Note: the PDK is modified. The flow below ran on IHP SG13G2 with a modified .lib file, in which the cells' delays, pin capacitances and power were randomly rescaled. The results are therefore not those of the original IHP SG13G2. The other PDK files (.lef, .gds, wire RC) are unchanged.

### src/rtl/mips_init_loader.sv
// rtl/mips_init_loader.sv - framed byte-stream loader driving the MIPS core init port
// Assembles big-endian words from START/N/data frames and holds the core in reset until a frame completes.
module mips_init_loader #(
    parameter logic [7:0] START_BYTE     = 8'hA5,
    parameter int         TIMEOUT_CYCLES = 1000,
    parameter int         TO_W           = 10
) (
    input  logic        clk,
    input  logic        reset,
    input  logic [7:0]  in_data,
    input  logic        in_valid,
    output logic        in_ready,
    input  logic [7:0]  base_addr,
    output logic        init,
    output logic [7:0]  init_addr,
    output logic [31:0] init_data,
    output logic        cpu_reset,
    output logic        busy,
    output logic        done,
    output logic        error,
    output logic [8:0]  words_loaded
);

    typedef enum logic [2:0] {
        S_IDLE,
        S_COUNT,
        S_DATA,
        S_WRITE,
        S_DONE,
        S_ERR
    } state_t;

    state_t          state_q, state_d;
    logic [31:0]     word_q, word_d;
    logic [1:0]      idx_q, idx_d;
    logic [8:0]      count_q, count_d;
    logic [8:0]      words_q, words_d;
    logic [7:0]      base_q, base_d;
    logic [TO_W-1:0] to_q, to_d;
    logic [7:0]      init_addr_q, init_addr_d;
    logic [31:0]     init_data_q, init_data_d;
    logic            cpu_reset_q, cpu_reset_d;
    logic            busy_q, busy_d;
    logic            done_q, done_d;
    logic            error_q, error_d;
    logic            xfer;

    assign in_ready     = (state_q != S_WRITE);
    assign xfer         = in_valid && in_ready;
    // A reset arriving during WRITE suppresses the strobe in that same cycle.
    assign init         = (state_q == S_WRITE) && !reset;
    assign init_addr    = init_addr_q;
    assign init_data    = init_data_q;
    assign cpu_reset    = cpu_reset_q;
    assign busy         = busy_q;
    assign done         = done_q;
    assign error        = error_q;
    assign words_loaded = words_q;

    always_comb begin
        state_d     = state_q;
        word_d      = word_q;
        idx_d       = idx_q;
        count_d     = count_q;
        words_d     = words_q;
        base_d      = base_q;
        to_d        = to_q;
        init_addr_d = init_addr_q;
        init_data_d = init_data_q;
        cpu_reset_d = cpu_reset_q;
        busy_d      = busy_q;
        done_d      = done_q;
        error_d     = error_q;
        case (state_q)
            S_IDLE, S_DONE, S_ERR: begin
                if (xfer && in_data == START_BYTE) begin
                    state_d     = S_COUNT;
                    base_d      = base_addr;
                    words_d     = '0;
                    done_d      = 1'b0;
                    error_d     = 1'b0;
                    busy_d      = 1'b1;
                    cpu_reset_d = 1'b1;
                    to_d        = '0;
                end
            end
            S_COUNT, S_DATA: begin
                if (xfer) begin
                    to_d = '0;
                    if (state_q == S_COUNT) begin
                        count_d = (in_data == 8'd0) ? 9'd256 : {1'b0, in_data};
                        idx_d   = 2'd0;
                        state_d = S_DATA;
                    end else begin
                        word_d = {word_q[23:0], in_data};
                        idx_d  = idx_q + 2'd1;
                        if (idx_q == 2'd3) begin
                            state_d     = S_WRITE;
                            init_addr_d = base_q + words_q[7:0];
                            init_data_d = {word_q[23:0], in_data};
                        end
                    end
                end else if (to_q == TO_W'(TIMEOUT_CYCLES - 1)) begin
                    state_d = S_ERR;
                    error_d = 1'b1;
                    busy_d  = 1'b0;
                end else begin
                    to_d = to_q + TO_W'(1);
                end
            end
            S_WRITE: begin
                words_d = words_q + 9'd1;
                if (words_q + 9'd1 == count_q) begin
                    state_d     = S_DONE;
                    done_d      = 1'b1;
                    busy_d      = 1'b0;
                    cpu_reset_d = 1'b0;
                end else begin
                    state_d = S_DATA;
                    idx_d   = 2'd0;
                    to_d    = '0;
                end
            end
            default: state_d = S_IDLE;
        endcase
    end

    always_ff @(posedge clk) begin
        if (reset) begin
            state_q     <= S_IDLE;
            word_q      <= '0;
            idx_q       <= '0;
            count_q     <= '0;
            words_q     <= '0;
            base_q      <= '0;
            to_q        <= '0;
            init_addr_q <= '0;
            init_data_q <= '0;
            cpu_reset_q <= 1'b1;
            busy_q      <= 1'b0;
            done_q      <= 1'b0;
            error_q     <= 1'b0;
        end else begin
            state_q     <= state_d;
            word_q      <= word_d;
            idx_q       <= idx_d;
            count_q     <= count_d;
            words_q     <= words_d;
            base_q      <= base_d;
            to_q        <= to_d;
            init_addr_q <= init_addr_d;
            init_data_q <= init_data_d;
            cpu_reset_q <= cpu_reset_d;
            busy_q      <= busy_d;
            done_q      <= done_d;
            error_q     <= error_d;
        end
    end

endmodule

### config.mk
export PLATFORM = ihp-sg13g2
export DESIGN_NAME = mips_init_loader
export DESIGN_NICKNAME = d
export VERILOG_FILES = /design/src/rtl/mips_init_loader.sv
export SDC_FILE = /design/constraint.sdc
export NUM_CORES = 1
export LEC_CHECK = 0
export BUFFER_PORTS_ARGS = -buffer_cell sg13g2_buf_1
export CAP_MARGIN = 0
export CELL_PAD_IN_SITES_DETAIL_PLACEMENT = 1
export CELL_PAD_IN_SITES_GLOBAL_PLACEMENT = 1
export CORE_ASPECT_RATIO = 0.8
export CORE_UTILIZATION = 50
export DETAILED_ROUTE_END_ITERATION = 12
export GPL_TIMING_DRIVEN = 0
export LIB_FILES = /design/modified/sg13g2_stdcell_typ_1p20V_25C.lib
export PLACE_DENSITY_LB_ADDON = 0.05
export SYNTH_ARGS = -nofsm -noshare
export SYNTH_HDL_FRONTEND = slang
export SYNTH_SLANG_ARGS = --single-unit
### constraint.sdc
create_clock -name clk -period 3.2 [get_ports clk]
set_clock_uncertainty 0.05 [all_clocks]
set_input_delay 0.48 -clock clk [delete_from_list [all_inputs] [get_ports clk]]
set_output_delay 0.48 -clock clk [all_outputs]
set_load 0.02 [all_outputs]
### ihp-sg13g2_excerpts/config.mk
# Excerpt of ihp-sg13g2/config.mk
# A value set with ?= is a default, which the design's own settings replace.
export DONT_USE_CELLS += \
sg13g2_lgcp_1 \
sg13g2_sighold \
sg13g2_slgcp_1 \
sg13g2_dfrbp_2
export CORE_MARGIN ?= 17.5
export PLACE_DENSITY ?= 0.65
export MIN_ROUTING_LAYER    ?= Metal2
export MAX_ROUTING_LAYER    ?= Metal5
### ihp-sg13g2_excerpts/tech.lef
# Excerpt of ihp-sg13g2/lef/sg13g2_tech.lef
LAYER Metal1
  TYPE ROUTING ;
  DIRECTION HORIZONTAL ;
  PITCH 0.42 ;
  WIDTH 0.16 ;
END Metal1
LAYER Metal2
  TYPE ROUTING ;
  DIRECTION VERTICAL ;
  PITCH 0.48 ;
  WIDTH 0.20 ;
END Metal2
LAYER Metal3
  TYPE ROUTING ;
  DIRECTION HORIZONTAL ;
  PITCH 0.42 ;
  WIDTH 0.20 ;
END Metal3
LAYER Metal4
  TYPE ROUTING ;
  DIRECTION VERTICAL ;
  PITCH 0.48 ;
  WIDTH 0.20 ;
END Metal4
LAYER Metal5
  TYPE ROUTING ;
  DIRECTION HORIZONTAL ;
  PITCH 0.42 ;
  WIDTH 0.20 ;
END Metal5
# Excerpt of ihp-sg13g2/lef/sg13g2_stdcell.lef
SITE CoreSite
  CLASS CORE ;
  SIZE 0.48 BY 3.78 ;
END CoreSite
### ihp-sg13g2_excerpts/setRC.tcl
# Excerpt of ihp-sg13g2/setRC.tcl
# kohm/um and pF/um, for estimates until the routed wires are extracted.
set_layer_rc -layer Metal2 -resistance 2.53519E-03 -capacitance 1.69121E-04
set_layer_rc -layer Metal3 -resistance 1.54329E-03 -capacitance 1.82832E-04
set_layer_rc -layer Metal4 -resistance 6.31424E-04 -capacitance 1.66454E-04
set_layer_rc -layer Metal5 -resistance 6.84051E-04 -capacitance 8.57431E-05
set_wire_rc -signal -resistance 2.07259E-03 -capacitance 1.73072E-04
set_wire_rc -clock -resistance 2.48603E-03 -capacitance 1.44812E-04
### ihp-sg13g2_excerpts/modified/cells.lib
/* modified .lib (not the original values) */
/* Excerpt of the modified library that the flow read. It holds, for a selection of cell families,
   the type with the most instances after synthesis of the first run. Some cells of the worst setup
   path after layout of the first run are included. Delay tables are given for some arcs of that
   path, cut to the rows and columns near its slews and loads. Of an arc's conditions, only those
   that set its delay on the path are kept. The other tables are samples, cut to their first index
   points. Everything else is left out. */
/* /design/modified/sg13g2_stdcell_typ_1p20V_25C.lib (modified) */
library (sg13g2_stdcell_typ_1p20V_25C) {
  delay_model : table_lookup;
  capacitive_load_unit (1,pf);
  leakage_power_unit : "1pW";
  time_unit : "1ns";
  voltage_unit : "1V";
  nom_voltage : 1.2;
  power_lut_template (POWER_7x7ds1) {
    variable_1 : input_transition_time;
    variable_2 : total_output_net_capacitance;
  }
  lu_table_template (TIMING_DELAY_7x7ds1) {
    variable_1 : input_net_transition;
    variable_2 : total_output_net_capacitance;
  }
  power_lut_template (passive_POWER_7x1ds1) {
    variable_1 : input_transition_time;
  }
  cell (sg13g2_a21oi_1) {
    area : 9.072;
    cell_leakage_power : 154.544;
    pin (Y) {
      direction : "output";
      function : "!((A1*A2)+B1)";
      internal_power () {
        related_pin : "B1";
        rise_power (POWER_7x7ds1) {
          index_1 ("0.0186, 0.0966, 0.174");
          index_2 ("0.001, 0.0234");
          values ( \
            "0.00213864, 0.00256534", \
            "0.00208195, 0.00232801", \
            "0.00222881, 0.00225501" \
          );
        }
      }
    }
    pin (A1) {
      direction : "input";
      capacitance : 0.00265225;
    }
    pin (A2) {
      direction : "input";
      capacitance : 0.00268355;
    }
    pin (B1) {
      direction : "input";
      capacitance : 0.0025329;
    }
  }
  cell (sg13g2_a221oi_1) {
    area : 14.5152;
    pin (Y) {
      direction : "output";
      function : "!((A1*A2)+(B1*B2)+C1)";
      timing () {
        related_pin : "A2";
        timing_sense : negative_unate;
        timing_type : combinational;
        when : "(A1 * B1 * !B2 * !C1)";
        cell_rise (TIMING_DELAY_7x7ds1) {
          index_1 ("0.0186, 0.0966");
          index_2 ("0.001, 0.0234, 0.039");
          values ( \
            "0.154207, 0.413763, 0.592162", \
            "0.193554, 0.454744, 0.633412" \
          );
        }
      }
    }
    pin (A1) {
      direction : "input";
      capacitance : 0.00261056;
    }
    pin (A2) {
      direction : "input";
      capacitance : 0.00264217;
    }
    pin (B1) {
      direction : "input";
      capacitance : 0.00257359;
    }
    pin (B2) {
      direction : "input";
      capacitance : 0.00265812;
    }
    pin (C1) {
      direction : "input";
      capacitance : 0.00251319;
    }
  }
  cell (sg13g2_and3_1) {
    area : 12.7008;
    pin (X) {
      direction : "output";
      function : "(A*B*C)";
      timing () {
        related_pin : "B";
        timing_sense : positive_unate;
        timing_type : combinational;
        cell_rise (TIMING_DELAY_7x7ds1) {
          index_1 ("0.174, 0.3294");
          index_2 ("0.001, 0.0234");
          values ( \
            "0.189169, 0.285707", \
            "0.231293, 0.33169" \
          );
        }
      }
    }
    pin (A) {
      direction : "input";
      capacitance : 0.00233286;
    }
    pin (B) {
      direction : "input";
      capacitance : 0.00231326;
    }
    pin (C) {
      direction : "input";
      capacitance : 0.00232068;
    }
  }
  cell (sg13g2_and4_1) {
    area : 14.5152;
    cell_leakage_power : 151.909;
    pin (X) {
      direction : "output";
      function : "(A*B*C*D)";
    }
    pin (A) {
      direction : "input";
      capacitance : 0.00218019;
    }
    pin (B) {
      direction : "input";
      capacitance : 0.00229613;
    }
    pin (C) {
      direction : "input";
      capacitance : 0.00229189;
    }
    pin (D) {
      direction : "input";
      capacitance : 0.00229922;
    }
  }
  cell (sg13g2_buf_1) {
    area : 7.2576;
    cell_leakage_power : 133.484;
    pin (X) {
      direction : "output";
      function : "A";
    }
    pin (A) {
      direction : "input";
      capacitance : 0.00210495;
    }
  }
  cell (sg13g2_buf_16) {
    area : 45.36;
    pin (X) {
      direction : "output";
      function : "A";
      timing () {
        related_pin : "A";
        timing_sense : positive_unate;
        timing_type : combinational;
        cell_rise (TIMING_DELAY_7x7ds1) {
          index_1 ("0.0966, 0.174, 0.3294");
          index_2 ("0.001, 0.3744");
          values ( \
            "0.0992266, 0.178903", \
            "0.125108, 0.20692", \
            "0.162744, 0.249069" \
          );
        }
      }
    }
    pin (A) {
      direction : "input";
      capacitance : 0.0158564;
    }
  }
  cell (sg13g2_buf_2) {
    area : 9.072;
    pin (X) {
      direction : "output";
      function : "A";
      timing () {
        related_pin : "A";
        timing_sense : positive_unate;
        timing_type : combinational;
        cell_fall (TIMING_DELAY_7x7ds1) {
          index_1 ("0.174, 0.3294");
          index_2 ("0.001, 0.0468");
          values ( \
            "0.128453, 0.197061", \
            "0.164124, 0.237776" \
          );
        }
      }
    }
    pin (A) {
      direction : "input";
      capacitance : 0.00243591;
    }
  }
  cell (sg13g2_dfrbpq_1) {
    area : 48.9888;
    cell_leakage_power : 913.824;
    pin (Q) {
      direction : "output";
      function : "IQ";
      timing () {
        related_pin : "CLK";
        timing_sense : non_unate;
        timing_type : rising_edge;
        cell_rise (TIMING_DELAY_7x7ds1) {
          index_1 ("0.0186, 0.0966, 0.174");
          index_2 ("0.001, 0.0234, 0.039");
          values ( \
            "0.225089, 0.319041, 0.381416", \
            "0.279192, 0.373971, 0.436513", \
            "0.316155, 0.41076, 0.473286" \
          );
        }
      }
    }
    pin (CLK) {
      direction : "input";
      capacitance : 0.00249271;
      internal_power () {
        rise_power (passive_POWER_7x1ds1) {
          index_1 ("0.0186, 0.0966");
          values ( \
            "0.00850604, 0.00820859" \
          );
        }
      }
    }
    pin (D) {
      direction : "input";
      capacitance : 0.00127766;
    }
    pin (RESET_B) {
      direction : "input";
      capacitance : 0.00457799;
    }
    ff (IQ,IQN) {
      clear : "RESET_B'";
      clocked_on : "CLK";
      next_state : "D";
    }
  }
  cell (sg13g2_inv_1) {
    area : 5.4432;
    cell_leakage_power : 55.4428;
    pin (Y) {
      direction : "output";
      function : "!(A)";
      timing () {
        related_pin : "A";
        timing_sense : negative_unate;
        timing_type : combinational;
        cell_rise (TIMING_DELAY_7x7ds1) {
          index_1 ("0.0186, 0.0966, 0.174");
          index_2 ("0.001, 0.0234, 0.039");
          values ( \
            "0.0372221, 0.153663, 0.231928", \
            "0.0720985, 0.230556, 0.311939", \
            "0.0895213, 0.291464, 0.382339" \
          );
        }
      }
    }
    pin (A) {
      direction : "input";
      capacitance : 0.00226529;
    }
  }
  cell (sg13g2_mux2_1) {
    area : 18.144;
    cell_leakage_power : 214.315;
    pin (X) {
      direction : "output";
      function : "(!S*A0)+(S*A1)";
      timing () {
        related_pin : "A0";
        timing_sense : positive_unate;
        timing_type : combinational;
        cell_rise (TIMING_DELAY_7x7ds1) {
          index_1 ("0.0186, 0.0966, 0.174");
          index_2 ("0.001, 0.0234, 0.039");
          values ( \
            "0.102647, 0.1944, 0.252074", \
            "0.148788, 0.240974, 0.298773", \
            "0.180187, 0.273533, 0.331518" \
          );
        }
      }
    }
    pin (A0) {
      direction : "input";
      capacitance : 0.00239127;
    }
    pin (A1) {
      direction : "input";
      capacitance : 0.00248076;
    }
    pin (S) {
      direction : "input";
      capacitance : 0.00434327;
    }
  }
  cell (sg13g2_nand2_1) {
    area : 7.2576;
    cell_leakage_power : 85.3079;
    pin (Y) {
      direction : "output";
      function : "!(A*B)";
      internal_power () {
        related_pin : "B";
        rise_power (POWER_7x7ds1) {
          index_1 ("0.0186, 0.0966");
          index_2 ("0.001, 0.0234, 0.039");
          values ( \
            "0.0013427, 0.00144426, 0.00142727", \
            "0.0012377, 0.00135056, 0.00135414" \
          );
        }
      }
    }
    pin (A) {
      direction : "input";
      capacitance : 0.00294365;
    }
    pin (B) {
      direction : "input";
      capacitance : 0.00303768;
    }
  }
  cell (sg13g2_nand4_1) {
    area : 10.8864;
    pin (Y) {
      direction : "output";
      function : "!(A*B*C*D)";
      timing () {
        related_pin : "C";
        timing_sense : negative_unate;
        timing_type : combinational;
        cell_fall (TIMING_DELAY_7x7ds1) {
          index_1 ("0.0186, 0.0966");
          index_2 ("0.001, 0.0234");
          values ( \
            "0.126704, 0.411382", \
            "0.167744, 0.459363" \
          );
        }
      }
    }
    pin (A) {
      direction : "input";
      capacitance : 0.00292845;
    }
    pin (B) {
      direction : "input";
      capacitance : 0.00307055;
    }
    pin (C) {
      direction : "input";
      capacitance : 0.00308965;
    }
    pin (D) {
      direction : "input";
      capacitance : 0.00305933;
    }
  }
  cell (sg13g2_nor2_1) {
    area : 7.2576;
    cell_leakage_power : 82.9235;
    pin (Y) {
      direction : "output";
      function : "!(A+B)";
      timing () {
        related_pin : "A";
        timing_sense : negative_unate;
        timing_type : combinational;
        cell_rise (TIMING_DELAY_7x7ds1) {
          index_1 ("0.0186, 0.0966");
          index_2 ("0.001, 0.0234, 0.039");
          values ( \
            "0.0503375, 0.2075, 0.315235", \
            "0.0787327, 0.244848, 0.352945" \
          );
        }
      }
    }
    pin (A) {
      direction : "input";
      capacitance : 0.00252376;
    }
    pin (B) {
      direction : "input";
      capacitance : 0.00242282;
    }
  }
  cell (sg13g2_o21ai_1) {
    area : 9.072;
    cell_leakage_power : 122.841;
    pin (Y) {
      direction : "output";
      function : "!((A1+A2)*B1)";
      timing () {
        related_pin : "A1";
        timing_sense : negative_unate;
        timing_type : combinational;
        cell_rise (TIMING_DELAY_7x7ds1) {
          index_1 ("0.0186, 0.0966");
          index_2 ("0.001, 0.0234, 0.039");
          values ( \
            "0.103604, 0.346622, 0.513025", \
            "0.14779, 0.39685, 0.563692" \
          );
        }
      }
    }
    pin (A1) {
      direction : "input";
      capacitance : 0.00316926;
    }
    pin (A2) {
      direction : "input";
      capacitance : 0.00314016;
    }
    pin (B1) {
      direction : "input";
      capacitance : 0.00301705;
    }
  }
  cell (sg13g2_or2_1) {
    area : 9.072;
    cell_leakage_power : 126.385;
    pin (X) {
      direction : "output";
      function : "(A+B)";
      timing () {
        related_pin : "A";
        timing_sense : positive_unate;
        timing_type : combinational;
        cell_fall (TIMING_DELAY_7x7ds1) {
          index_1 ("0.0186, 0.0966, 0.174");
          index_2 ("0.001, 0.0234");
          values ( \
            "0.151147, 0.256523", \
            "0.199003, 0.30572", \
            "0.23243, 0.341889" \
          );
        }
      }
    }
    pin (A) {
      direction : "input";
      capacitance : 0.00281437;
    }
    pin (B) {
      direction : "input";
      capacitance : 0.00261872;
    }
  }
  cell (sg13g2_tiehi) {
    area : 7.2576;
    cell_leakage_power : 65.034;
    pin (L_HI) {
      direction : "output";
      function : "1";
    }
  }
  cell (sg13g2_xnor2_1) {
    area : 14.5152;
    cell_leakage_power : 200.61;
    pin (Y) {
      direction : "output";
      function : "!(A^B)";
      timing () {
        related_pin : "A";
        timing_sense : non_unate;
        timing_type : combinational;
        cell_rise (TIMING_DELAY_7x7ds1) {
          index_1 ("0.0186, 0.0966");
          index_2 ("0.001, 0.0234, 0.039");
          values ( \
            "0.097913, 0.335547, 0.497425", \
            "0.147488, 0.393449, 0.555982" \
          );
        }
      }
    }
    pin (A) {
      direction : "input";
      capacitance : 0.00590288;
    }
    pin (B) {
      direction : "input";
      capacitance : 0.00534273;
    }
  }
}
Results with the modified .lib:
## The excerpt's cells in the synthesized netlist of the first run

Instances and area:

| cell | number | area (um2) |
|---|---|---|
| nand2_1 | 168 | 1219.3 |
| a21oi_1 | 114 | 1034.2 |
| dfrbpq_1 | 109 | 5339.8 |
| buf_1 | 37 | 268.5 |
| o21ai_1 | 29 | 263.1 |
| nor2_1 | 29 | 210.5 |
| inv_1 | 19 | 103.4 |
| xnor2_1 | 18 | 261.3 |
| a221oi_1 | 11 | 159.7 |
| buf_2 | 11 | 99.8 |
| nand4_1 | 7 | 76.2 |
| and4_1 | 5 | 72.6 |
| or2_1 | 5 | 45.4 |
| buf_16 | 3 | 136.1 |
| and3_1 | 3 | 38.1 |
| mux2_1 | 1 | 18.1 |
| tiehi | 1 | 7.3 |
| other types (17) | 93 | 1028.5 |
| total | 663 | 10381.8 |

## Cell delays on the worst setup path of the routed design of the first run

Extracted parasitics: loads include the wires, and delays are computed at the effective capacitance, not at the whole load.

- Path kind: reg2reg
- Clock arrival at the launching flip-flop: 0.3076 ns

Arcs:

| cell | pins | transitions | input wire delay (ns) | slew at the input (ns) | fanout | output load (pF) | cell delay (ns) |
|---|---|---|---|---|---|---|---|
| dfrbpq_1 | CLK to Q | rise to rise | 0.0000 | 0.0312 | 2 | 0.0220 | 0.3219 |
| buf_16 | A to X | rise to rise | 0.0004 | 0.1389 | 3 | 0.0213 | 0.1178 |
| buf_1 | A to X | rise to rise | 0.0001 | 0.0266 | 8 | 0.0483 | 0.1990 |
| and3_1 | B to X | rise to rise | 0.0009 | 0.2135 | 1 | 0.0090 | 0.2348 |
| buf_8 | A to X | rise to rise | 0.0001 | 0.0701 | 5 | 0.0272 | 0.0965 |
| nand4_1 | C to Y | rise to fall | 0.0004 | 0.0303 | 1 | 0.0054 | 0.1893 |
| buf_2 | A to X | fall to fall | 0.0000 | 0.1821 | 3 | 0.0141 | 0.1500 |
| or2_1 | A to X | fall to fall | 0.0001 | 0.0414 | 1 | 0.0044 | 0.1814 |
| a221oi_1 | A2 to Y | fall to rise | 0.0000 | 0.0520 | 1 | 0.0094 | 0.2681 |
| buf_8 | A to X | rise to rise | 0.0001 | 0.2339 | 2 | 0.0072 | 0.1426 |
| buf_1 | A to X | rise to rise | 0.0001 | 0.0298 | 8 | 0.0414 | 0.1799 |
| a21oi_2 | A1 to Y | rise to fall | 0.0012 | 0.1840 | 7 | 0.0350 | 0.2359 |
| a221oi_1 | B2 to Y | fall to rise | 0.0008 | 0.1855 | 1 | 0.0023 | 0.2236 |

- Arrival time: 2.8528 ns
- Required time: 3.2362 ns
- Path slack: 0.3834 ns

Results with the modified .lib:
==> flow_summary.yaml, run 1 <==
sta:
  worstMarginPinSlew_ns: 0.430
  setup_tns_ns: 0
  hold_viol_final: 0
  fin_crit_sh_pct: 88.0
  rsz0062_at_grt: "no"
  maxSlewViolCount: 0
  finalWorstSetupSlack_ns: 0.383
  whs_ns: 0.350
  setup_viol_count_final: 0
  fmax_mhz: 355
  maxSlewHeadroom_pct: 82.9
  drv_fanout: 1
  period_minus_slack_ns: 2.82
cts:
  clk_pin_slew_worst_paths_ns: 0.03
  cts_tree: "done"
  clock-root-buffer: "buf_8"
  hold_buffers: 0
  clkSinkCount: 109
  clk_latency_ns: 0.31
  cts_buffers: 17
  cts_htree_levels: 4
  cts_buffer_depth: 2
floorplanning:
  start_util_pct: 51.8
  tap-cell-count: 0
  die_h_um: 164
  num_rows: 33
  coreArea_sq_um: 20100
  die_area_sq_um: 32100
  io_pins: 74
  die_w_um: 196
min_path:
  hp-start: "base_addr[4]"
  hold_end: "base_q[4]$_SDFFE_PP0P_"
  hold_depth: 3
  hold_path.class: "input pin to flip-flop"
logic_synthesis:
  yosysSeqAreaShare_pct: 51.4
  synth_area_leader_cell: "dfrbpq_1"
  ys.flop_type: "dfrbpq_1"
  synth.distinct_cells: 34
  yosys_warnings: 1
  syn_area_sq_um: 10400
  syn-instance-count: 663
  synth_seq_cells: 109
  synth.top_cell.area_share_pct: 51.4
  avgSynthCellArea_sq_um: 15.7
  synth_area_leaders: "dfrbpq_1, nand2_1, a21oi_1"
drt:
  viasPerCell: 5.86
  top_layer: "Metal4"
  ant_nets: 0
  route.metal3.wl_um: 11600
  wl_metal2_um: 12600
  first_pass_iters: 5
  drt_wl_total_um: 25100
  routedWlPerCell_um: 27.7
  vias: 5297
  drt-initial-drc-count: 291
  metal4_length_um: 834
  drc_errors: 0
finish:
  area_growth_pct: 22.9
  antenna_cells: 0
  fin_cells: 904
  fin_util_pct: 63.6
  fin_nets: 922
  layout-drive-gt1-share_pct: 4.98
  fillCellCount: 1389
power_and_ir_drop:
  power.leakage_nw: 505
  pwr_density_cell_nw_per_um2: 224
  peakVddDrop_mv: 5.34
global_route:
  overflow: 0
  grt_pass1_vias: 5614
  grt_util_all_layers_pct: 10.8
  grt_max_degree: 17
  grt_first_pass_wirelength_um: 39700
  antenna_found_initial: 0
critical_path:
  path_max_fanout: 8
  slowest_delay_ns: 0.32
  r2r_slack_ns: 0.38
  cp-start-kind: "flip-flop"
  cp_top_family: "buffers and inverters"
  r2r_end: "to_q[9]$_SDFFE_PP0P_"
  cp_slowest_cell: "dfrbpq_1"
  path_cells: "buf_16 > buf_1 > and3_1 > buf_8 > nand4_1 > buf_2 > or2_1 > a221oi_1 > buf_8 > buf_1 > a21oi_2 > a221oi_1"
  cp.buffers_inverters: 6
  critPathArrivalTime_ns: 2.85
  cp-end-kind: "flip-flop"
  worst_r2r_startpoint: "words_loaded[1]$_SDFFE_PP0P_"
  worst_ep_required_time_ns: 3.24
  crit_type: "flip-flop to flip-flop"
  r2r_cells: 12
placement:
  place_ws_ns: 0.292
  routabilityCongestion: 0.536
  port_buffers: 72
  dp.cells: 883
  dp_hpwl_um: 19600
run_status:
  run_status: "finished with violations"
  violations: "fanout limit"
flow_run:
  maxCapViolCount: 0
[routing by layer]
layer / global-route usage (%) / up-vias
Metal1: - / 2701
Metal2: 26.9 / 2471
Metal3: 17.5 / 125
Metal4: 0.213 / 0
Metal5: 0 / -
[stage by stage]
stage | instance area [sq um] | power (mW)
after floorplan | 11200 | 1.66
after global placement | 11700 | 1.73
after detailed placement | 12000 | 1.76
after CTS | 12800 | 2.88
after global routing | 12800 | 2.97
final | 12800 | 2.87
[state kept, by name, indices dropped and copies added (netlist names), 2 cells and up]
name and count:
base_q 8, idx_q 2, words_loaded 9, init_data 32
init_addr 8, state_q 3, to_q 10, count_q 9
word_q 24
[worst register-to-register path, stage delays in order, from the launching register on]
cell	delay [ns]
dfrbpq_1	0.32
buf_16	0.12
buf_1	0.20
and3_1	0.24
buf_8	0.10
nand4_1	0.19
buf_2	0.15
or2_1	0.18
a221oi_1	0.27
buf_8	0.14
buf_1	0.18
a21oi_2	0.24
a221oi_1	0.22
[area by class of cell]
class | instances | area, sq um | share of cell area [%]
buffer | 57 | 610 | 4.78
tie | 109 | 791 | 6.20
sequential | 109 | 5340 | 41.8
multi-input combinational | 476 | 4310 | 33.8
timing repair buffer | 113 | 822 | 6.44
clock buffer | 20 | 777 | 6.08
inverter | 20 | 111 | 0.867
[cells by family (layout without fill, tap and decap cells)]
logic type	Yosys count	in the layout	share of synthesized area, %
and+or+nand+nor	287	287	22.9
AOI/OAI and AO/OA	167	167	15.6
DFF	109	109	51.4
buffers and inverters	77	210	6.94
xor gates and xnor gates	21	21	2.94
other	1	109	0.0699
muxes	1	1	0.175
[report_power, final]
part	switching [mW]	internal, mW
clock network	0.380	0.736
registers	0.0203	1.46
logic	0.181	0.0864
total	0.582	2.28
[Yosys cell counts (5+ instances only)]
cell type	number
a21o_1	5
a21oi_1	114
a221oi_1	11
a22oi_1	6
and2_1	5
and4_1	5
buf_1	37
buf_2	11
dfrbpq_1	109
inv_1	19
nand2_1	168
nand2b_1	9
nand3_1	17
nand3b_1	7
nand4_1	7
nor2_1	29
nor2b_1	7
nor3_1	12
nor4_1	5
o21ai_1	29
or2_1	5
xnor2_1	18
[layout by cell type (no fill, tap or decap)]
cell type	synthesis	routed
a21o_1	5	5
and4_1	5	5
nor3_1	12	12
nor4_1	5	5
nand3b_1	7	7
or3_1	3	3
nor2_1	29	29
o21ai_1	29	29
buf_2	11	15
nand2b_1	9	9
and3_1	3	3
a21oi_1	114	114
dfrbpq_1	109	109
mux2_1	1	1
tiehi	1	109
nor2b_1	7	7
nand3_1	17	17
buf_16	3	19
inv_2	1	1
a22oi_1	6	6
nor4_2	1	1
xor2_1	3	3
or4_1	4	4
buf_1	37	149
nand2_1	168	168
a21oi_2	2	2
nand4_1	7	7
a221oi_1	11	11
xnor2_1	18	18
and2_1	5	5
inv_1	19	19
buf_8	2	3
buf_4	4	4
or2_1	5	5
[worst max path at each step]
| stage | from | end | slack (ns) | cells after the start |
|---|---|---|---|---|
| CTS | words_loaded[1]$_SDFFE_PP0P_ | to_q[9]$_SDFFE_PP0P_ | 0.26 | 11 |
| global route | words_loaded[1]$_SDFFE_PP0P_ | to_q[9]$_SDFFE_PP0P_ | 0.02 | 12 |
| global placement | in_data[3] | to_q[5]$_SDFFE_PP0P_ | 0.71 | 7 |
| detailed placement | words_loaded[1]$_SDFFE_PP0P_ | to_q[9]$_SDFFE_PP0P_ | 0.29 | 11 |
| floorplan | words_loaded[2]$_SDFFE_PP0P_ | to_q[5]$_SDFFE_PP0P_ | 1.02 | 9 |
| finish | words_loaded[1]$_SDFFE_PP0P_ | to_q[9]$_SDFFE_PP0P_ | 0.38 | 12 |
[repair_timing]
| item | 4_1_cts | 5_1_grt |
|---|---|---|
| gates resized for setup | 0 | 0 |
| setup endpoints to repair | 0 | 2 |
| setup buffers | 0 | 1 |
No activity file was read; power rests on OpenSTA's default activity.
==> run 2, diff against run 1 <==
--- a/config.mk
+++ b/config.mk
@@ -15,6 +15,7 @@
 export GPL_TIMING_DRIVEN = 0
 export LIB_FILES = /design/modified/sg13g2_stdcell_typ_1p20V_25C.lib
 export PLACE_DENSITY_LB_ADDON = 0.05
+export RECOVER_POWER = 50
 export SYNTH_ARGS = -nofsm -noshare
 export SYNTH_HDL_FRONTEND = slang
 export SYNTH_SLANG_ARGS = --single-unit
Results with the modified .lib:
==> run 2 against run 1 <==
  * The run still ends with fanout limit unresolved
  * Cell count unchanged
  * Flip-flop and latch count unchanged
  * Global-route usage unchanged
  * Clock-buffer cell count unchanged
  * Hold slack improved by 0.0011 ns
  * Maximum frequency decreased by 0.84%
  * First-iteration DRC count decreased by 2.7%
  * Register-to-register slack got worse by 0.02 ns
  * Design area decreased by 0.16%
  * Largest cell class unchanged
  * Largest power group unchanged
==> flow_summary.yaml, run 2 (synthesis gave the netlist of run 1 again) <==
min_path:
  hold_path.class: "input pin to flip-flop"
  hold_end: "base_q[4]$_SDFFE_PP0P_"
  hold_depth: 3
  hp-start: "base_addr[4]"
global_route:
  grt_util_all_layers_pct: 10.8
  grt_first_pass_wirelength_um: 39700
  grt_max_degree: 17
  grt_pass1_vias: 5614
  overflow: 0
  antenna_found_initial: 0
sta:
  finalWorstSetupSlack_ns: 0.360
  fmax_mhz: 352
  whs_ns: 0.351
  setup_viol_count_final: 0
  period_minus_slack_ns: 2.84
  fin_crit_sh_pct: 88.8
  drv_fanout: 1
  hold_viol_final: 0
  setup_tns_ns: 0
  maxSlewHeadroom_pct: 82.5
  worstMarginPinSlew_ns: 0.439
  maxSlewViolCount: 0
  rsz0062_at_grt: "no"
floorplanning:
  num_rows: 33
  start_util_pct: 51.8
  die_area_sq_um: 32100
  coreArea_sq_um: 20100
  io_pins: 74
  die_w_um: 196
  tap-cell-count: 0
  die_h_um: 164
critical_path:
  critPathArrivalTime_ns: 2.88
  crit_type: "flip-flop to flip-flop"
  cp_top_family: "buffers and inverters"
  path_max_fanout: 8
  worst_ep_required_time_ns: 3.23
  path_cells: "buf_16 > buf_1 > and3_1 > buf_8 > nand4_1 > buf_2 > or2_1 > a221oi_1 > buf_8 > buf_1 > a21oi_2 > a221oi_1"
  r2r_cells: 12
  worst_r2r_startpoint: "words_loaded[1]$_SDFFE_PP0P_"
  cp_slowest_cell: "dfrbpq_1"
  r2r_end: "to_q[9]$_SDFFE_PP0P_"
  slowest_delay_ns: 0.32
  cp-end-kind: "flip-flop"
  worstSetupStartpoint: "words_loaded[1]$_SDFFE_PP0P_"
  cp-start-kind: "flip-flop"
  r2r_slack_ns: 0.36
  cp.depth: 12
  cp.buffers_inverters: 6
finish:
  area_growth_pct: 22.8
  layout_common_cells: "nand2_1, buf_1, a21oi_1"
  antenna_cells: 0
  final_cell_area_sq_um: 12700
  layout-drive-gt1-share_pct: 4.65
  layout_commonest_cell: "nand2_1"
  fin_nets: 922
  largest_reg_flops: 32
placement:
  routabilityCongestion: 0.536
  dpl_cell_area_sq_um: 12000
  place_ws_ns: 0.292
  port_buffers: 72
  dp_hpwl_um: 19600
power_and_ir_drop:
  seqPwrFrac_pct: 51.7
  peakVddDrop_mv: 5.26
  switching_share_pct: 20.3
  switchingPower_mw: 0.582
  p_int_mw: 2.28
  power.leakage_nw: 505
  power_frac_clock_pct: 39.0
  pwr-share-comb_pct: 9.3
  pwr_density_cell_nw_per_um2: 225
cts:
  cts_buffers: 17
  clk_pin_slew_worst_paths_ns: 0.03
  clock-root-buffer: "buf_8"
  cts_resized: 0
  cts_htree_levels: 4
  cts_tree: "done"
  clkSinkCount: 109
  clk_latency_ns: 0.31
  cts_buffer_depth: 2
drt:
  viasPerCell: 5.88
  first_pass_iters: 4
  drt_wl_total_um: 25100
  drc_errors: 0
  drt-initial-drc-count: 283
  vias: 5315
  ant_nets: 0
  routedWlPerCell_um: 27.7
run_status:
  run_status: "finished with violations"
  violations: "fanout limit"
flow_run:
  maxCapViolCount: 0
==> run 2: per-layer routing <==
metal	GRT usage (%)	wire length [um]	part of all wire [%]	vias up
Metal2	26.9	12500	50	2471
Metal4	0.213	1030	4.1	3
Metal5	0	32	0.13	-
Metal3	17.5	11500	46	144
Metal1	-	-	-	2697
==> run 2: area by class of cell <==
class                   count  area [sq um]
clock buffers              20           777
flip-flops and latches    109          5340
multi-input cells         476          4300
plain buffers              57           601
tie cells                 109           791
fillers                  1391          7310
repair buffers            113           822
inverters                  20           111
==> run 2: worst min-delay path, stage by stage <==
cell     delay [ns]
buf_1          0.05
nand2_1        0.05
a21oi_1        0.07
==> run 2: power groups by stage <==
stage          combinational (mW)  sequential (mW)  clock [mW]
2_1_floorplan               0.173             1.49           0
3_3_place_gp                0.232             1.49           0
3_5_place_dp                0.261             1.50           0
4_1_cts                     0.263             1.48        1.13
5_1_grt                     0.301             1.48        1.18
6_report                    0.266             1.48        1.12
==> run 2: through the flow <==
step           instances  power (mW)  utilization (%)
6_report             904        2.86             63.5
5_1_grt              904        2.96             63.5
4_1_cts              903        2.88             63.6
3_5_place_dp         883        1.76             59.7
3_3_place_gp         843        1.73             58.3
2_1_floorplan        771        1.66                -
==> run 2: what timing repair did <==
| action | CTS | global route |
|---|---|---|
| endpoints found under the setup margin | 0 | 2 |
| hold buffers | 0 | 0 |
| setup buffers | 0 | 1 |
==> run 2: worst max path at each step <==
stage	slack [ns]	to
CTS	0.26	to_q[9]$_SDFFE_PP0P_
floorplan	1.02	to_q[5]$_SDFFE_PP0P_
global route	0.02	to_q[9]$_SDFFE_PP0P_
global placement	0.71	to_q[5]$_SDFFE_PP0P_
detailed placement	0.29	to_q[9]$_SDFFE_PP0P_
finish	0.36	to_q[9]$_SDFFE_PP0P_
==> run 3, diff against run 2 <==
--- a/config.mk
+++ b/config.mk
@@ -10,7 +10,8 @@
 export CELL_PAD_IN_SITES_DETAIL_PLACEMENT = 1
 export CELL_PAD_IN_SITES_GLOBAL_PLACEMENT = 1
 export CORE_ASPECT_RATIO = 0.8
-export CORE_UTILIZATION = 50
+export CORE_UTILIZATION = 51
+export CTS_BUF_LIST = sg13g2_buf_2
 export DETAILED_ROUTE_END_ITERATION = 12
 export GPL_TIMING_DRIVEN = 0
 export LIB_FILES = /design/modified/sg13g2_stdcell_typ_1p20V_25C.lib
Results with the modified .lib:
==> run 3 against run 2 <==
  * The run still ends with fanout limit unresolved
  * Combinational power increased by 4%
  * Via count is 1.6% lower
  * Hold slack lost 0.075 ns
==> flow_summary.yaml, run 3 (synthesis gave the netlist of run 1 again) <==
critical_path:
  worst_ep_required_time_ns: 3.30
  crit_type: "flip-flop to flip-flop"
  slowest_delay_ns: 0.35
  cp-start-kind: "flip-flop"
  cp_top_family: "simple AND/OR/NAND/NOR gates"
  cp.buffers_inverters: 5
  cp-end-kind: "flip-flop"
  path_cells: "buf_16 > buf_1 > and3_1 > buf_8 > nand4_1 > or2_1 > a221oi_1 > buf_8 > buf_1 > a21oi_2 > a221oi_1"
  critPathArrivalTime_ns: 3.01
  cp_slowest_cell: "dfrbpq_1"
  path_max_fanout: 8
global_route:
  grt_max_degree: 17
  grt_pass1_vias: 5548
  grt_first_pass_wirelength_um: 38500
  overflow: 0
  grt_util_all_layers_pct: 10.6
  antenna_found_initial: 0
placement:
  dp_hpwl_um: 20000
  dpl_cell_area_sq_um: 12000
  routabilityCongestion: 0.534
  port_buffers: 72
sta:
  rsz0062_at_grt: "no"
  fin_crit_sh_pct: 90.9
  maxSlewViolCount: 0
  worstMarginPinSlew_ns: 0.410
  fmax_mhz: 344
  maxSlewHeadroom_pct: 83.7
  whs_ns: 0.276
  hold_viol_final: 0
  drv_fanout: 1
  setup_viol_count_final: 0
  setup_tns_ns: 0
  period_minus_slack_ns: 2.91
drt:
  vias: 5230
  drt_wl_total_um: 24500
  metal4_length_um: 838
  ant_nets: 0
  drt-initial-drc-count: 308
  viasPerCell: 5.77
  routedWlPerCell_um: 27.1
  route.metal3.wl_um: 11200
  drc_errors: 0
  first_pass_iters: 4
  wl_metal2_um: 12500
cts:
  cts_resized: 0
  clkSinkCount: 109
  cts_buffer_depth: 2
  cts_buffers: 17
  hold_buffers: 0
  cts_setup_buffers: 0
  clk_pin_slew_worst_paths_ns: 0.09
  clk_latency_ns: 0.38
  cts_htree_levels: 4
  clock-root-buffer: "buf_2"
  cts_tree: "done"
finish:
  layout_commonest_cell: "nand2_1"
  fillCellCount: 1438
  seqCellArea_sq_um: 5340
  fin_util_pct: 61.4
  area_growth_pct: 17.2
  largest_reg_flops: 32
  layout-drive-gt1-share_pct: 4.64
  multi_input_area_sq_um: 4310
  final_cell_area_sq_um: 12200
  antenna_cells: 0
  layout_common_cells: "nand2_1, buf_1, a21oi_1"
  fin_nets: 924
floorplanning:
  start_util_pct: 52.4
  coreArea_sq_um: 19800
  die_area_sq_um: 31600
  num_rows: 33
  die_w_um: 195
  io_pins: 74
  die_h_um: 163
  tap-cell-count: 0
run_status:
  violations: "fanout limit"
  run_status: "finished with violations"
min_path:
  hold_path.class: "input pin to flip-flop"
power_and_ir_drop:
  peakVddDrop_mv: 2.46
  power_mw: 2.13
  power.leakage_nw: 505
  pwr_density_cell_nw_per_um2: 175
flow_run:
  maxCapViolCount: 0
run 3: cell types whose count changed in the layout (fill, tap and decap cells not counted):
cell / delta
buf_1: +3
buf_16: -16
buf_2: +16
buf_8: -1
nor4_1: -1
nor4_2: +1
run 3: worst register-to-register path, stage delays in order, from the launching register on:
cell and delay, ns:
dfrbpq_1 0.35, buf_16 0.11, buf_1 0.22, and3_1 0.25, buf_8 0.10, nand4_1 0.29
or2_1 0.28, a221oi_1 0.27, buf_8 0.14, buf_1 0.19, a21oi_2 0.22, a221oi_1 0.22
run 3: area by class of cell:
cell class	instances	area share [%]
Clock buffer	20	1.49
Tie cell	109	6.50
Inverter	20	0.909
Multi-Input combinational cell	476	35.4
Buffer	57	4.93
Timing Repair Buffer	115	6.86
Sequential cell	109	43.9
run 3: final timing paths:
check	depth (start not counted)	slack [ns]	startpoint	end
max	11	0.29	words_loaded[1]$_SDFFE_PP0P_	to_q[5]$_SDFFE_PP0P_
min	3	0.28	base_addr[2]	base_q[2]$_SDFFE_PP0P_
max reg2reg	11	0.29	words_loaded[1]$_SDFFE_PP0P_	to_q[5]$_SDFFE_PP0P_
min reg2reg	2	0.40	init_data[25]$_SDFFE_PP0P_	init_data[25]$_SDFFE_PP0P_
run 3: metal layers:
| layer | global-route usage [%] | part of all wire [%] |
|---|---|---|
| Metal2 | 26.1 | 51 |
| Metal3 | 17.0 | 46 |
| Metal4 | 0.430 | 3.4 |
| Metal5 | 0 | 0 |
run 3: through the flow:
stage	instances	setup WS, ns
floorplan	771	1.02
global placement	843	0.720
detailed placement	883	0.323
CTS	903	0.244
global route	906	0.0169
finish	906	0.290
run 3: power breakdown:
group,internal (mW),switching [mW]
clock network,0.117,0.273
registers,1.44,0.0205
logic,0.0898,0.186
total,1.65,0.480
